==> src/rtl/debug_retire_buf.sv <==
// Retirement trace buffer: filters WB retire records and queues them for the debug sink.
// Optional build macro DEBUG_RETIRE_BYPASS_EN: an empty FIFO forwards straight to the output register.
module debug_retire_buf #(
    parameter int unsigned DEPTH     = 8,
    parameter bit          FILTER_X0 = 1'b1,
    parameter int unsigned CNT_W     = 16
) (
    input  logic                       clk,
    input  logic                       rst,
    input  logic                       ret_valid,
    input  logic [37:0]                ret_inst,
    input  logic [31:0]                ret_pc,
    input  logic                       ret_write_reg,
    input  logic [4:0]                 ret_reg_id,
    input  logic [31:0]                ret_reg_data,
    input  logic                       ret_write_mem,
    input  logic [31:0]                ret_mem_addr,
    input  logic [31:0]                ret_mem_data,
    input  logic                       drain_en,
    input  logic                       clr_overflow,
    output logic [37:0]                debug_inst,
    output logic [31:0]                debug_pc_cur,
    output logic                       debug_write_reg,
    output logic [4:0]                 debug_reg_id,
    output logic [31:0]                debug_reg_data,
    output logic                       debug_write_mem,
    output logic [31:0]                debug_mem_addr,
    output logic [31:0]                debug_mem_data,
    output logic [$clog2(DEPTH+1)-1:0] buf_count,
    output logic                       overflow,
    output logic [CNT_W-1:0]           drop_cnt
);

    localparam int unsigned PTR_W = $clog2(DEPTH);
    localparam int unsigned BC_W  = $clog2(DEPTH + 1);
    localparam int unsigned REC_W = 38 + 32 + 1 + 5 + 32 + 1 + 32 + 32;

    logic [REC_W-1:0] mem [DEPTH];
    logic [PTR_W-1:0] wr_ptr;
    logic [PTR_W-1:0] rd_ptr;

    logic             eff_reg_c;
    logic             accept_c;
    logic             empty_c;
    logic             full_c;
    logic             pop_c;
    logic             bypass_c;
    logic             push_c;
    logic             drop_c;
    logic             load_c;
    logic [REC_W-1:0] in_rec_c;
    logic [REC_W-1:0] load_rec_c;

    // Filter, FIFO control and output-source selection
    always_comb begin
        eff_reg_c  = ret_write_reg && !(FILTER_X0 && (ret_reg_id == 5'd0));
        accept_c   = ret_valid && (eff_reg_c || ret_write_mem);
        in_rec_c   = {ret_inst, ret_pc, eff_reg_c, ret_reg_id, ret_reg_data,
                      ret_write_mem, ret_mem_addr, ret_mem_data};
        empty_c    = (buf_count == BC_W'(0));
        full_c     = (buf_count == BC_W'(DEPTH));
        pop_c      = drain_en && !empty_c;
`ifdef DEBUG_RETIRE_BYPASS_EN
        bypass_c   = accept_c && drain_en && empty_c;
`else
        bypass_c   = 1'b0;
`endif
        // A full FIFO still accepts when the head leaves in the same cycle
        push_c     = accept_c && !bypass_c && (!full_c || pop_c);
        drop_c     = accept_c && !bypass_c && full_c && !pop_c;
        load_c     = pop_c || bypass_c;
        load_rec_c = pop_c ? mem[rd_ptr] : in_rec_c;
    end

    always_ff @(posedge clk) begin
        if (push_c) begin
            mem[wr_ptr] <= in_rec_c;
        end
    end

    // Pointers wrap naturally since DEPTH is a power of two
    always_ff @(posedge clk) begin
        if (rst) begin
            wr_ptr    <= '0;
            rd_ptr    <= '0;
            buf_count <= '0;
        end else begin
            if (push_c) begin
                wr_ptr <= wr_ptr + PTR_W'(1);
            end
            if (pop_c) begin
                rd_ptr <= rd_ptr + PTR_W'(1);
            end
            buf_count <= buf_count + BC_W'(push_c) - BC_W'(pop_c);
        end
    end

    // Output register: flags pulse for one cycle, data holds between records
    always_ff @(posedge clk) begin
        if (rst) begin
            debug_inst      <= '0;
            debug_pc_cur    <= '0;
            debug_write_reg <= 1'b0;
            debug_reg_id    <= '0;
            debug_reg_data  <= '0;
            debug_write_mem <= 1'b0;
            debug_mem_addr  <= '0;
            debug_mem_data  <= '0;
        end else if (load_c) begin
            {debug_inst, debug_pc_cur, debug_write_reg, debug_reg_id, debug_reg_data,
             debug_write_mem, debug_mem_addr, debug_mem_data} <= load_rec_c;
        end else begin
            debug_write_reg <= 1'b0;
            debug_write_mem <= 1'b0;
        end
    end

    // A drop coinciding with a clear restarts the count at one
    always_ff @(posedge clk) begin
        if (rst) begin
            overflow <= 1'b0;
            drop_cnt <= '0;
        end else if (drop_c) begin
            overflow <= 1'b1;
            if (clr_overflow) begin
                drop_cnt <= CNT_W'(1);
            end else if (!(&drop_cnt)) begin
                drop_cnt <= drop_cnt + CNT_W'(1);
            end
        end else if (clr_overflow) begin
            overflow <= 1'b0;
            drop_cnt <= '0;
        end
    end

endmodule

==> config.mk <==
export PLATFORM = asap7
export DESIGN_NAME = debug_retire_buf
export DESIGN_NICKNAME = d
export VERILOG_FILES = /design/src/rtl/debug_retire_buf.sv
export SDC_FILE = /design/constraint.sdc
export NUM_CORES = 1
export LEC_CHECK = 0
export BUFFER_PORTS_ARGS = -buffer_cell BUFx2_ASAP7_75t_R
export CAP_MARGIN = 10
export CORE_ASPECT_RATIO = 1.4
export CORE_UTILIZATION = 60
export CORNER = TC
export DETAILED_ROUTE_END_ITERATION = 8
export GPL_TIMING_DRIVEN = 0
export PLACE_DENSITY = 0.81
export SYNTH_ARGS = -nofsm -noshare
export SYNTH_HDL_FRONTEND = slang
export SYNTH_SLANG_ARGS = --single-unit
==> constraint.sdc <==
# times in ps, capacitances in fF
create_clock -name clk -period 960 [get_ports clk]
set_input_delay 48 -clock clk [delete_from_list [all_inputs] [get_ports clk]]
set_output_delay 48 -clock clk [all_outputs]
set_load 1 [all_outputs]
Word level (Yosys, flattened, before mapping)
Memory sizes are Yosys's and may differ from the RTL's. A register that Yosys moved wholly into a read port is not among the register bits.
Index checks and enable logic that the tools add are counted.
{ "classes": {"n_mux": 10, "addsub": 5, "n_reduce_logical": 18, "n_eq_ne": 2, "n_bitwise": 1} }
{ "ops": {"columns": ["op", "count"], "rows": [
  ["$mux W16", 4],
  ["$add A16 B1 Y16 const B", 1],
  ["$reduce_and A16 Y1", 1],
  ["$add A3 B1 Y3 const B", 2],
  ["$logic_and A1 B1 Y1", 6],
  ["$mux W3", 2],
  ["$logic_not A5 Y1", 1],
  ["$add A4 B1 Y4", 1],
  ["$eq A4 B4 Y1 const B", 1],
  ["$logic_not A1 Y1", 4],
  ["$logic_not A4 Y1", 1],
  ["$mux W1", 4],
  ["$sub A4 B1 Y4", 1],
  ["$logic_or A1 B1 Y1", 2],
  ["$ne A2 B2 Y1 const B", 1],
  ["$reduce_and A2 Y1", 1],
  ["$reduce_bool A2 Y1", 1],
  ["$reduce_or A2 Y1", 1],
  ["$not A1 Y1", 1]
]} }
{ "totals": {"word_cells": 50, "out_inout_bits": 194, "input_bits": 178, "reg_bits": 200, "mem_bits_rw": 1384, "mem_count": 1} }
{ "mem_list": {"columns": ["memory", "words", "word_bits", "read_ports", "rd_ports_with_merged_regs", "write_ports", "line", "source"], "rows": [
  ["mem", 8, 173, 1, 1, 1, "38", "logic [REC_W-1:0] mem [DEPTH];"]
]} }

Longest topological paths before layout
Gate-level depths: netlist of run 1.
{ "logic_depth": {"ltp_word": 9, "mapped_depth": 11} }

Least setup slack after synthesis of run 1
No wires, ideal clock.
{ "synth_path": {"path_type": "reg2reg", "start": "reg buf_count[1]", "end": "reg buf_count[2]", "arrival_ps": 348.0, "slack_ps": 594.7, "required_ps": 942.7, "n_path_buf": 2, "stages_incl_launch_ff": 11, "setup_ps": 17.3, "cell_sequence": "DFFHQNx1 > AND3x1 > AO21x1 > BUFx2 > BUFx2 > NOR2x1 > OA21x2 > FAx1 > XNOR2x2 > XNOR2x2 > AND2x2"} }
{ "synth_via": {"elab_chain_cells": 7, "elab_cells_between_ends": 9, "cone_classes": "add/sub (2); eq/ne (1); reduce/logical (6)"} }
{ "synth_rtl": {"columns": ["item", "line", "source"], "rows": [
  ["from (decl)", "29", "output logic [$clog2(DEPTH+1)-1:0] buf_count,"],
  ["from (signal assigned)", "94", "buf_count <= buf_count + BC_W'(push_c) - BC_W'(pop_c);"],
  ["$logic_not A4 Y1", "60", "empty_c = (buf_count == BC_W'(0));"],
  ["$logic_not A1 Y1", "62", "pop_c = drain_en && !empty_c;"],
  ["$logic_and A1 B1 Y1", "62", null],
  ["$logic_or A1 B1 Y1", "69", "push_c = accept_c && !bypass_c && (!full_c || pop_c);"],
  ["$logic_and A1 B1 Y1", "69", null],
  ["$add A4 B1 Y4", "94", null],
  ["$sub A4 B1 Y4 (*)", "94", null]
]} }
Every way passes the cells marked *; elsewhere a longest branch is shown, timed or not.
A chain may end at the register's enable or synchronous reset.

Worst setup path after layout of run 1
Same ends and word-level chain as after synthesis.

==> out/metrics.csv, run 1 <==
stage;metric;value;unit
outcome;outcome;finished, final reports clean;
detailed_routing;m2Wirelength;8760;um
die;num_rows;182;
die;die_w;37.3;um
place;placed_area;1090;sq um
setup_path;critPathSlowestCell;DFFHQNx1;
logic_synthesis;synthTopCellsByArea;DFFHQNx1, NAND2x1, OA211x2;
logic_synthesis;synth_largest_area_cell;DFFHQNx1;
timing;skew;10.4;ps
setup_path;critPathKind;reg2reg;
power_and_ir_drop;leakagePower;1070;nW
timing;tns;0;ps
hold_path;hold_path_class;in2reg;
logic_synthesis;yosysWarningCount;1;
detailed_routing;ant_nets;0;
layout;top_regs;mem: 1384 flops, debug_inst: 38 flops;
detailed_routing;vias_per_cell;7.96;
setup_path;critPathMaxStageDelay;81;ps
clocking;cts_hold_buf;366;
timing;worst_slew_pin_slew;164;ps
setup_path;worstSetupStartpointType;register;
die;die_y;51.4;um
timing;fmax;2390;MHz
detailed_routing;routedWlPerCell;2.89;um
die;dieArea;1920;sq um
clocking;numCtsBuffers;78;
detailed_routing;drtIter0Drc;1825;
setup_path;cp_max_fo;10;
setup_path;required;1054;ps
layout;mostFrequentLayoutCells;DFFHQNx1, NAND2x1, BUFx2;
clocking;cts_tree;done;
layout;regMostFlops;mem;
place;dp_hpwl;19600;um
detailed_routing;drcViolationCount;0;
logic_synthesis;syn_inst;8271;
logic_synthesis;netlist_area;1050;sq um
timing;hold_violations;0;
setup_path;critPathCaptureType;register;
timing;slew_headroom;48.7;%
layout;drive_above_1_share;33.0;%
grt;grt_pass1_wl;40000;um
timing;min_period;418;ps
clocking;cts-root-buf;BUFx16f;
die;fp.coreArea;1730;sq um
clocking;htreeDepth;3;
clocking;clkTransAtPathRegs;21;ps
clocking;clk_latency;98;ps
run;cap_viol_max_count;0;
setup_path;arrival;511;ps
layout;antenna_cells;0;
logic_synthesis;synth_seq_cells;1587;
power_and_ir_drop;p_per_area;6370;nW/um^2
place;routabilityCongestion;0.612;
die;boundaryPins;372;
detailed_routing;wl;27700;um
grt;gr-usage-all-layers;16.7;%
timing;finalCritPeriodShare;43.5;%
detailed_routing;routed-via-count;76400;
logic_synthesis;yosys.area.top_type_share;44.2;%
layout;largest_reg_flops;1384;
layout;final_nets;9260;
setup_path;cp_cell_sequence;AND3x1 -> AO21x1 -> BUFx2 -> BUFx2 -> AND3x1 -> OA21x2 -> FAx1 -> XNOR2x2 -> XNOR2x2 -> AND2x2;
timing;slew_violations;0;
power_and_ir_drop;vdd_ir_drop_max;2.70;mV
grt;grt_pass1_vias;69400;
timing;rsz0062_at_grt;no;
die;start_util;60.5;%
timing;setup_viol;0;
detailed_routing;dr.pass1.iters;5;
logic_synthesis;synth.distinct_cells;34;
clocking;cts_setup_buffers;0;
clocking;cts_resized;0;
detailed_routing;dr_wl_m4;3520;um
grt;grt_max_degree;28;
logic_synthesis;yosysSeqAreaShare;44.2;%
logic_synthesis;synthesis.nets;8450;
layout;syn2layout_area_growth;10.5;%
clocking;clkSinkCount;1587;
logic_synthesis;syn_area_per_cell;0.127;sq um
layout;final_area;1160;sq um
place;port_buffers;364;
layout;mostFrequentLayoutCell;DFFHQNx1;
clocking;cts_buffer_depth;3;
detailed_routing;wl_m3;14400;um
grt;gr-total-overflow;0;
-- cell families after synthesis --
group	Yosys count	synth area share (%)
adders and majority gates	1	0.0195
buffers and inverters	1546	9.53
AOI/OAI and AO/OA	2291	22.3
xor gates and xnor gates	4	0.0612
DFF	1587	44.2
and+or+nand+nor	2842	23.9
-- power by group --
group	total [W]	switching, W	internal (W)
sequential	0.00328	0.000405	0.00287
combinational	0.00243	0.00113	0.00130
clock	0.00167	0.000684	0.000987
-- cells in the mapped netlist, drive strengths merged --
| library cell | number |
|---|---|
| AND2 | 4 |
| AND3 | 187 |
| AND4 | 4 |
| AND5 | 8 |
| AO21 | 1041 |
| AO31 | 2 |
| AO32 | 1 |
| AOI21 | 5 |
| AOI211 | 3 |
| BUF | 650 |
| DFFHQN | 1587 |
| FA | 1 |
| INV | 896 |
| NAND2 | 1388 |
| NAND3 | 1 |
| NOR2 | 871 |
| NOR3 | 3 |
| OA21 | 531 |
| OA211 | 697 |
| OA31 | 5 |
| OAI21 | 6 |
| OR2 | 5 |
| OR3 | 361 |
| OR4 | 5 |
| OR5 | 5 |
| XNOR2 | 3 |
| XOR2 | 1 |
-- metal layers --
| layer | GRT usage [%] | share of wire [%] | vias to the layer above |
|---|---|---|---|
| M4 | 4.12 | 13 | 622 |
| M2 | 35.1 | 32 | 41600 |
| M3 | 37.3 | 52 | 5585 |
| M6 | 0.00642 | 0.043 | 4 |
| M1 | - | - | 28500 |
| M5 | 4.18 | 3.6 | 18 |
| M7 | 0.0943 | 0.061 | - |
-- final timing paths --
path                      startpoint                       to  slack [ps]  cells after the start
min reg2reg     mem[4][64]$_DFFE_PP_     mem[4][64]$_DFFE_PP_          54                      1
max reg2reg  buf_count[1]$_SDFF_PP0_  buf_count[2]$_SDFF_PP0_         542                     10
min                 ret_mem_addr[28]     mem[1][60]$_DFFE_PP_          17                      4
max          buf_count[1]$_SDFF_PP0_  buf_count[2]$_SDFF_PP0_         542                     10
-- worst max-delay path, delay by kind of cell, from the launching register on --
kind / cells / cell delay [ps]
xor gates and xnor gates: 2 / 69
and+or+nand+nor: 3 / 104
AOI/OAI and AO/OA: 2 / 50
DFF: 1 / 81
adders and majority gates: 1 / 20
buffers and inverters: 2 / 83
-- stage by stage --
| stage | std cells | setup slack (ps) | total power [W] | util (%) | hold slack, ps |
|---|---|---|---|---|---|
| after floorplan | 8271 | 595 | 0.00527 | - | 52.2 |
| after global placement | 9091 | 552 | 0.00567 | 62.7 | 53.5 |
| after detailed placement | 9091 | 550 | 0.00571 | 62.7 | 54.1 |
| after CTS | 9594 | 548 | 0.00735 | 66.8 | 0.244 |
| after global routing | 9594 | 536 | 0.00754 | 66.8 | 7.92 |
| final | 9594 | 542 | 0.00738 | 66.8 | 17.0 |
-- final cells by class --
cell class | count | area (sq um)
multi-input combinational | 5138 | 485
buffer | 650 | 60.6
inverter | 896 | 39.2
fill | 8956 | 575
clock buffer | 124 | 42.4
timing repair buffer | 730 | 53.2
sequential | 1587 | 463
tap | 456 | 13.3
clock inverter | 13 | 1.60
Power figures use the tool's default switching activity.
==> inputs of run 2 (changes only) <==
CORE_UTILIZATION = 56   (was 60)
PLACE_DENSITY = 0.8   (was 0.81)
clock period = 380 ps   (was 960 ps; I/O delays follow)
==> run 2 against run 1 <==
Non-clock buffer count up 405; total power increased to 2.5 times the previous value; wire length grew 2.5%; cell count is 4.5% higher; register-to-register slack got worse by 540 ps; global-route usage down 0.63 points; utilization is 3.1 points lower; sequential power grew to 2.5 times the previous value; combinational power rose to 2.6 times the previous value; maximum frequency grew 11%; critical endpoint is now mem[7][109]$_DFFE_PP_; largest cell class unchanged; largest power group unchanged.
==> out/metrics.csv, run 2 (synthesized netlist as in run 1, its figures left out) <==
stage;metric;value;unit;change
timing;rsz0062_at_grt;no;;
setup_path;cp_cell_sequence;AND3x1 -> AND3x1 -> BUFx3 -> OR5x1 -> BUFx3 -> BUFx4f -> BUFx6f -> NAND2x1 -> OA21x2 -> BUFx2;;
power_and_ir_drop;p_per_area;15700;nW/um^2;+150%
setup_path;critPathSlowestCell;DFFHQNx1;;
die;start_util;56.2;%;-4.2 points
timing;worst_slew_pin_slew;159;ps;-5.04 ps
clocking;clkTransAtPathRegs;19;ps;-2 ps
power_and_ir_drop;leakagePower;1100;nW;+2.7%
detailed_routing;vias_per_cell;7.81;;-1.9%
grt;grt_pass1_vias;71500;;+3.0%
run;cap_viol_max_count;0;;unchanged
setup_path;cp.depth;10;;unchanged
power_and_ir_drop;switching_power;0.00568;W;+160%
die;dieArea;2050;sq um;+6.8%
layout;drive_above_1_share;35.9;%;+2.9 points
place;dp_hpwl;20000;um;+1.9%
timing;skew;12.2;ps;+1.76 ps
die;boundaryPins;372;;unchanged
setup_path;reg2reg_slack;2;ps;-540 ps
detailed_routing;ant_nets;0;;unchanged
place;routabilityCongestion;0.607;;-0.88%
layout;regMostFlops;mem;;
power_and_ir_drop;vdd_ir_drop_max;7.28;mV;+170%
layout;multi_input_area;485;sq um;about the same
detailed_routing;dr.pass1.iters;4;;-1
power_and_ir_drop;clkPwrFrac;22.2;%;-0.4 points
grt;gr-usage-all-layers;16.1;%;-0.63 points
setup_path;required;463;ps;-591 ps
detailed_routing;drcViolationCount;0;;unchanged
grt;grt_max_degree;27;;-3.6%
timing;fmax;2650;MHz;+11%
detailed_routing;drtIter0Drc;1719;;-5.8%
timing;slew_violations;0;;unchanged
power_and_ir_drop;p_comb_share;33.6;%;+0.6 points
hold_path;hold_path_class;in2reg;;
die;die_y;53.2;um;+3.4%
setup_path;critPathCaptureType;register;;
layout;largest_reg_flops;1384;;unchanged
die;fp.coreArea;1860;sq um;+7.5%
detailed_routing;routedWlPerCell;2.83;um;-1.8%
setup_path;arrival;461;ps;-51 ps
layout;final_area;1190;sq um;+2.5%
die;die_w;38.6;um;+3.3%
setup_path;startpoint;buf_count[2]$_SDFF_PP0_;;
place;placed_area;1090;sq um;about the same
clocking;clkSinkCount;1587;;unchanged
power_and_ir_drop;internal_power;0.0130;W;+150%
layout;seq_area;463;sq um;about the same
setup_path;crit_end;mem[7][109]$_DFFE_PP_;;
setup_path;critPathMaxStageDelay;68;ps;-12 ps
setup_path;critPathKind;reg2reg;;
layout;syn2layout_area_growth;13.4;%;
outcome;outcome;finished, final reports clean;;
setup_path;reg2regPathDepth;10;;unchanged
detailed_routing;routed-via-count;78300;;+2.5%
layout;antenna_cells;0;;unchanged
layout;mostFrequentLayoutCells;DFFHQNx1, BUFx2, NAND2x1;;
grt;grt_pass1_wl;41100;um;+2.7%
clocking;clk_latency;101;ps;+3 ps
die;num_rows;189;;+3.8%
timing;hold_violations;0;;unchanged
clocking;numCtsBuffers;79;;+1.3%
setup_path;path_buf_inv;5;;+3
timing;min_period;378;ps;-39.7 ps
setup_path;r2r_end;mem[7][109]$_DFFE_PP_;;
detailed_routing;wl;28400;um;+2.5%
setup_path;cp_max_fo;10;;unchanged
timing;tns;0;ps;unchanged
layout;top_regs;mem: 1384 flops, debug_inst: 38 flops;;
timing;setup_viol;0;;unchanged
layout;mostFrequentLayoutCell;DFFHQNx1;;
place;placed_cells;9108;;+0.19%
setup_path;r2r-start;buf_count[2]$_SDFF_PP0_;;
clocking;cts_buffer_depth;3;;unchanged
timing;finalCritPeriodShare;99.5;%;+56 points
setup_path;worstSetupStartpointType;register;;
layout;stdcell_count;10000;;+4.5%
clocking;cts-root-buf;BUFx16f;;
timing;slew_headroom;50.3;%;+1.6 points
layout;n_fill_cell;9603;;+7.2%
grt;gr-total-overflow;0;;unchanged
place;port_buffers;364;;unchanged
power_and_ir_drop;switching_share;30.4;%;+0.33 points
clocking;htreeDepth;3;;unchanged
layout;final_nets;9666;;+4.4%
setup_path;crit_family;buffers and inverters;;
power_and_ir_drop;fin_total_pwr;0.0187;W;+150%
power_and_ir_drop;p_seq_share;44.3;%;about the same
clocking;cts_tree;done;;
[run 2: changes by cell type in the layout (fill, tap and decap cells not counted), moves of 3 or more]
cell / delta
BUFx24: -3
BUFx3: +9
BUFx2: +397
INVx8: +4
BUFx4f: +6
BUFx10: -7
[run 2: final cells by class]
| cell class | instances | area share (%) |
|---|---|---|
| Tap cell | 473 | 1.16 |
| Multi-Input combinational cell | 5138 | 40.8 |
| Clock inverter | 21 | 0.238 |
| Sequential cell | 1587 | 39.0 |
| Timing Repair Buffer | 1135 | 6.97 |
| Clock buffer | 121 | 3.39 |
| Buffer | 650 | 5.13 |
| Inverter | 896 | 3.30 |
[run 2: worst min path at each step]
stage                           startpoint                     to  cells past startpoint
final                            ret_pc[4]  mem[5][107]$_DFFE_PP_                      5
after global routing             ret_pc[4]  mem[5][107]$_DFFE_PP_                      5
after CTS                 ret_mem_data[31]   mem[2][31]$_DFFE_PP_                      5
after detailed placement     ret_write_mem   mem[1][64]$_DFFE_PP_                      2
after global placement       ret_write_mem   mem[1][64]$_DFFE_PP_                      2
after floorplan               ret_inst[35]  mem[4][170]$_DFFE_PP_                      1
[run 2: worst register-to-register path, stage delays in order (launching register included)]
cell	delay, ps
DFFHQNx1	68
AND3x1	29
AND3x1	18
BUFx3	28
OR5x1	53
BUFx3	25
BUFx4f	33
BUFx6f	48
NAND2x1	17
OA21x2	23
BUFx2	17
[run 2: per-stage QoR]
step / setup slack (ps) / hold slack [ps] / util (%)
after floorplan: 14.7 / 27.2 / -
after global placement: -26.9 / 53.3 / 58.4
after detailed placement: -34.1 / 52.9 / 58.4
after CTS: 1.35 / 0.155 / 63.7
after global routing: 0.198 / 8.72 / 63.7
final: 2.03 / 15.2 / 63.7
[run 2: power by group through the flow]
stage          Combinational [W]  Clock [W]  Sequential, W
5_1_grt                  0.00651    0.00425        0.00833
6_report                 0.00627    0.00414        0.00826
3_5_place_dp             0.00599          0        0.00843
4_1_cts                  0.00620    0.00412        0.00827
3_3_place_gp             0.00592          0        0.00841
2_1_floorplan            0.00498          0        0.00834
[run 2: layer usage]
metal  vias to the layer above  GRT usage (%)  wire length (um)  share of wire, %
M3                        5475           36.1             14800                52
M1                       29400              -                 -                 -
M7                           -         0.0776                20             0.070
M2                       42800           33.8              9090                32
M5                          16           4.04              1030               3.6
M4                         609           3.56              3400                12
M6                           6              0                 4             0.014
[run 2: repair_timing]
item / in CTS / in global routing
setup buffers: 0 / 3
endpoints found under the hold margin: 1407 / 0
endpoints found under the setup margin: 20 / 188
hold buffers: 768 / 0
resized for setup: 4 / 12
==> inputs of run 3 (changes only) <==
GPL_TIMING_DRIVEN = 1   (was 0)
==> run 3 against run 2 <==
The run now ends with setup timing unresolved; non-clock buffer count fell by 302; sequential share of layout area up 0.70 points; total power is 0.50% lower; register-to-register slack lost 24 ps; critical path type unchanged; largest cell class unchanged.
==> out/metrics.csv, run 3 (synthesized netlist as in run 1, its figures left out) <==
stage;metric;value;unit;change
power_and_ir_drop;internal_power;0.0132;W;+1.6%
timing;worst_slew_pin_slew;257;ps;+97.6 ps
timing;fmax;2490;MHz;-5.9%
timing;slew_headroom;19.8;%;-30 points
place;placed_area;1060;sq um;-2.6%
layout;regMostFlops;mem;;
clocking;cts_buffer_depth;3;;unchanged
setup_path;worstSetupStartpointType;register;;
detailed_routing;dr.pass1.iters;4;;unchanged
die;fp.coreArea;1860;sq um;unchanged
grt;gr-usage-all-layers;12.5;%;-3.5 points
clocking;cts_setup_buffers;0;;unchanged
power_and_ir_drop;p_per_area;15900;nW/um^2;+1.3%
setup_path;reg2reg_slack;-22;ps;-24 ps
clocking;htreeDepth;3;;unchanged
detailed_routing;routedWlPerCell;2.26;um;-20%
setup_path;crit_end;debug_reg_data[15]$_SDFFE_PP0P_;;
place;port_buffers;371;;+1.9%
power_and_ir_drop;p_comb_share;32.8;%;-0.8 points
power_and_ir_drop;p_seq_share;44.5;%;+0.2 points
detailed_routing;drcViolationCount;0;;unchanged
setup_path;critPathKind;reg2reg;;
setup_path;cp_cell_sequence;BUFx6f -> BUFx10 -> OA211x2 -> OR3x1 -> AO21x1 -> AND3x1;;
power_and_ir_drop;switching_power;0.00537;W;-5.4%
setup_path;critPathSlowestCell;DFFHQNx3;;
power_and_ir_drop;switching_share;28.9;%;-1.5 points
setup_path;r2r_end;debug_reg_data[15]$_SDFFE_PP0P_;;
hold_path;hold_path_class;in2reg;;
layout;final_area;1170;sq um;-1.7%
timing;finalCritPeriodShare;106;%;+6.2 points
clocking;cts_tree;done;;
setup_path;critPathCaptureType;register;;
timing;rsz0062_at_grt;no;;
die;num_rows;189;;unchanged
grt;grt_pass1_vias;66800;;-6.5%
detailed_routing;wl;22000;um;-23%
setup_path;reg2regPathDepth;6;;-4
layout;syn2layout_area_growth;11.4;%;
layout;top_regs;mem: 1384 flops, debug_inst: 38 flops;;
place;place_ws;30.1;ps;+64.2 ps
grt;gr-total-overflow;0;;unchanged
power_and_ir_drop;vdd_ir_drop_max;9.55;mV;+31%
place;dp_hpwl;13500;um;-33%
timing;hold_violations;0;;unchanged
die;start_util;56.2;%;unchanged
grt;grt_pass1_wl;34200;um;-17%
setup_path;required;468;ps;+5 ps
power_and_ir_drop;clkPwrFrac;22.7;%;+0.5 points
timing;slew_violations;0;;unchanged
layout;final_nets;9364;;-3.1%
detailed_routing;wl_m3;11200;um;-24%
detailed_routing;top_layer;M6;;
grt;grt_max_degree;126;;+370%
timing;setup_viol;14;;+14
layout;drive_above_1_share;33.8;%;-2.1 points
setup_path;arrival;489;ps;+29 ps
run;cap_viol_max_count;0;;unchanged
detailed_routing;vias_per_cell;7.49;;-4.2%
clocking;cts-root-buf;BUFx16f;;
die;dieArea;2050;sq um;unchanged
outcome;violations;setup timing;;
outcome;outcome;finished with violations;;
place;routabilityCongestion;0.565;;-6.9%
clocking;numCtsBuffers;79;;unchanged
setup_path;cp_max_fo;93;;+83
clocking;clkTransAtPathRegs;17;ps;-2 ps
timing;timing.final.ws_setup;-21.6;ps;-23.7 ps
detailed_routing;m2Wirelength;8050;um;-11%
die;boundaryPins;372;;unchanged
layout;antenna_cells;0;;unchanged
detailed_routing;drtIter0Drc;1699;;-1.2%
clocking;clkSinkCount;1587;;unchanged
die;die_y;53.2;um;unchanged
die;die_w;38.6;um;unchanged
clocking;clk_latency;98;ps;-2 ps
layout;mostFrequentLayoutCell;DFFHQNx1;;
detailed_routing;ant_nets;0;;unchanged
timing;min_period;402;ps;+23.7 ps
power_and_ir_drop;leakagePower;1060;nW;-3.5%
layout;largest_reg_flops;1384;;unchanged
layout;mostFrequentLayoutCells;DFFHQNx1, NAND2x1, BUFx2;;
timing;skew;11.9;ps;-0.312 ps
detailed_routing;routed-via-count;72700;;-7.1%
detailed_routing;dr_wl_m4;2270;um;-33%
setup_path;critPathMaxStageDelay;99;ps;+30 ps
run 3: critical path: cells and delay by family, from the launching register on:
| family | cells | cell delay (ps) |
|---|---|---|
| buf+inv | 2 | 75 |
| compound gates | 2 | 98 |
| simple gates | 2 | 49 |
| flops | 1 | 99 |
run 3: layout make-up:
cell class | count | area [sq um]
clock buffer | 122 | 42.4
clock inverter | 15 | 1.65
fill | 8886 | 696
inverter | 896 | 39.3
multi-input combinational | 5138 | 485
sequential | 1587 | 463
tap | 473 | 13.8
timing repair buffer | 1483 | 122
run 3: how the worst min path moves through the flow:
stage                                from                     to  cells after the start
global placement    mem[4][102]$_DFFE_PP_  mem[4][102]$_DFFE_PP_                      1
floorplan                    ret_inst[35]  mem[4][170]$_DFFE_PP_                      1
CTS                         ret_reg_id[1]   mem[2][98]$_DFFE_PP_                      5
detailed placement  mem[6][102]$_DFFE_PP_  mem[6][102]$_DFFE_PP_                      1
global route             ret_mem_data[13]   mem[0][13]$_DFFE_PP_                      5
finish                    ret_mem_data[1]    mem[6][1]$_DFFE_PP_                      5
run 3: through the flow:
step / power, W / TNS [ps] / hold WS (ps) / util [%] / instances
2_1_floorplan: 0.0133 / 0 / 27.2 / - / 8271
3_3_place_gp: 0.0141 / 0 / 53.1 / 56.9 / 8712
3_5_place_dp: 0.0141 / 0 / 54.6 / 56.9 / 8712
4_1_cts: 0.0186 / 0 / 0.163 / 62.6 / 9714
5_1_grt: 0.0191 / 0 / 8.65 / 62.6 / 9714
6_report: 0.0186 / -220 / 16.0 / 62.6 / 9714
run 3: layer usage:
layer / vias to the layer above / GRT usage (%)
M1: 28800 / -
M2: 39600 / 29.5
M3: 4073 / 27.3
M4: 335 / 1.87
M5: 2 / 1.91
M6: 0 / 0
M7: - / 0
run 3: power by group through the flow:
stage	logic (W)	clock network (W)	registers, W
after global placement	0.00563	0	0.00843
after CTS	0.00606	0.00422	0.00828
after floorplan	0.00498	0	0.00834
after detailed placement	0.00570	0	0.00844
after global routing	0.00639	0.00436	0.00834
final	0.00609	0.00421	0.00827
run 3: timing repair:
item,4_1_cts,5_1_grt
gates resized for setup,0,1
hold endpoints to repair,1435,0
hold buffers,865,0
setup endpoints to repair,0,38
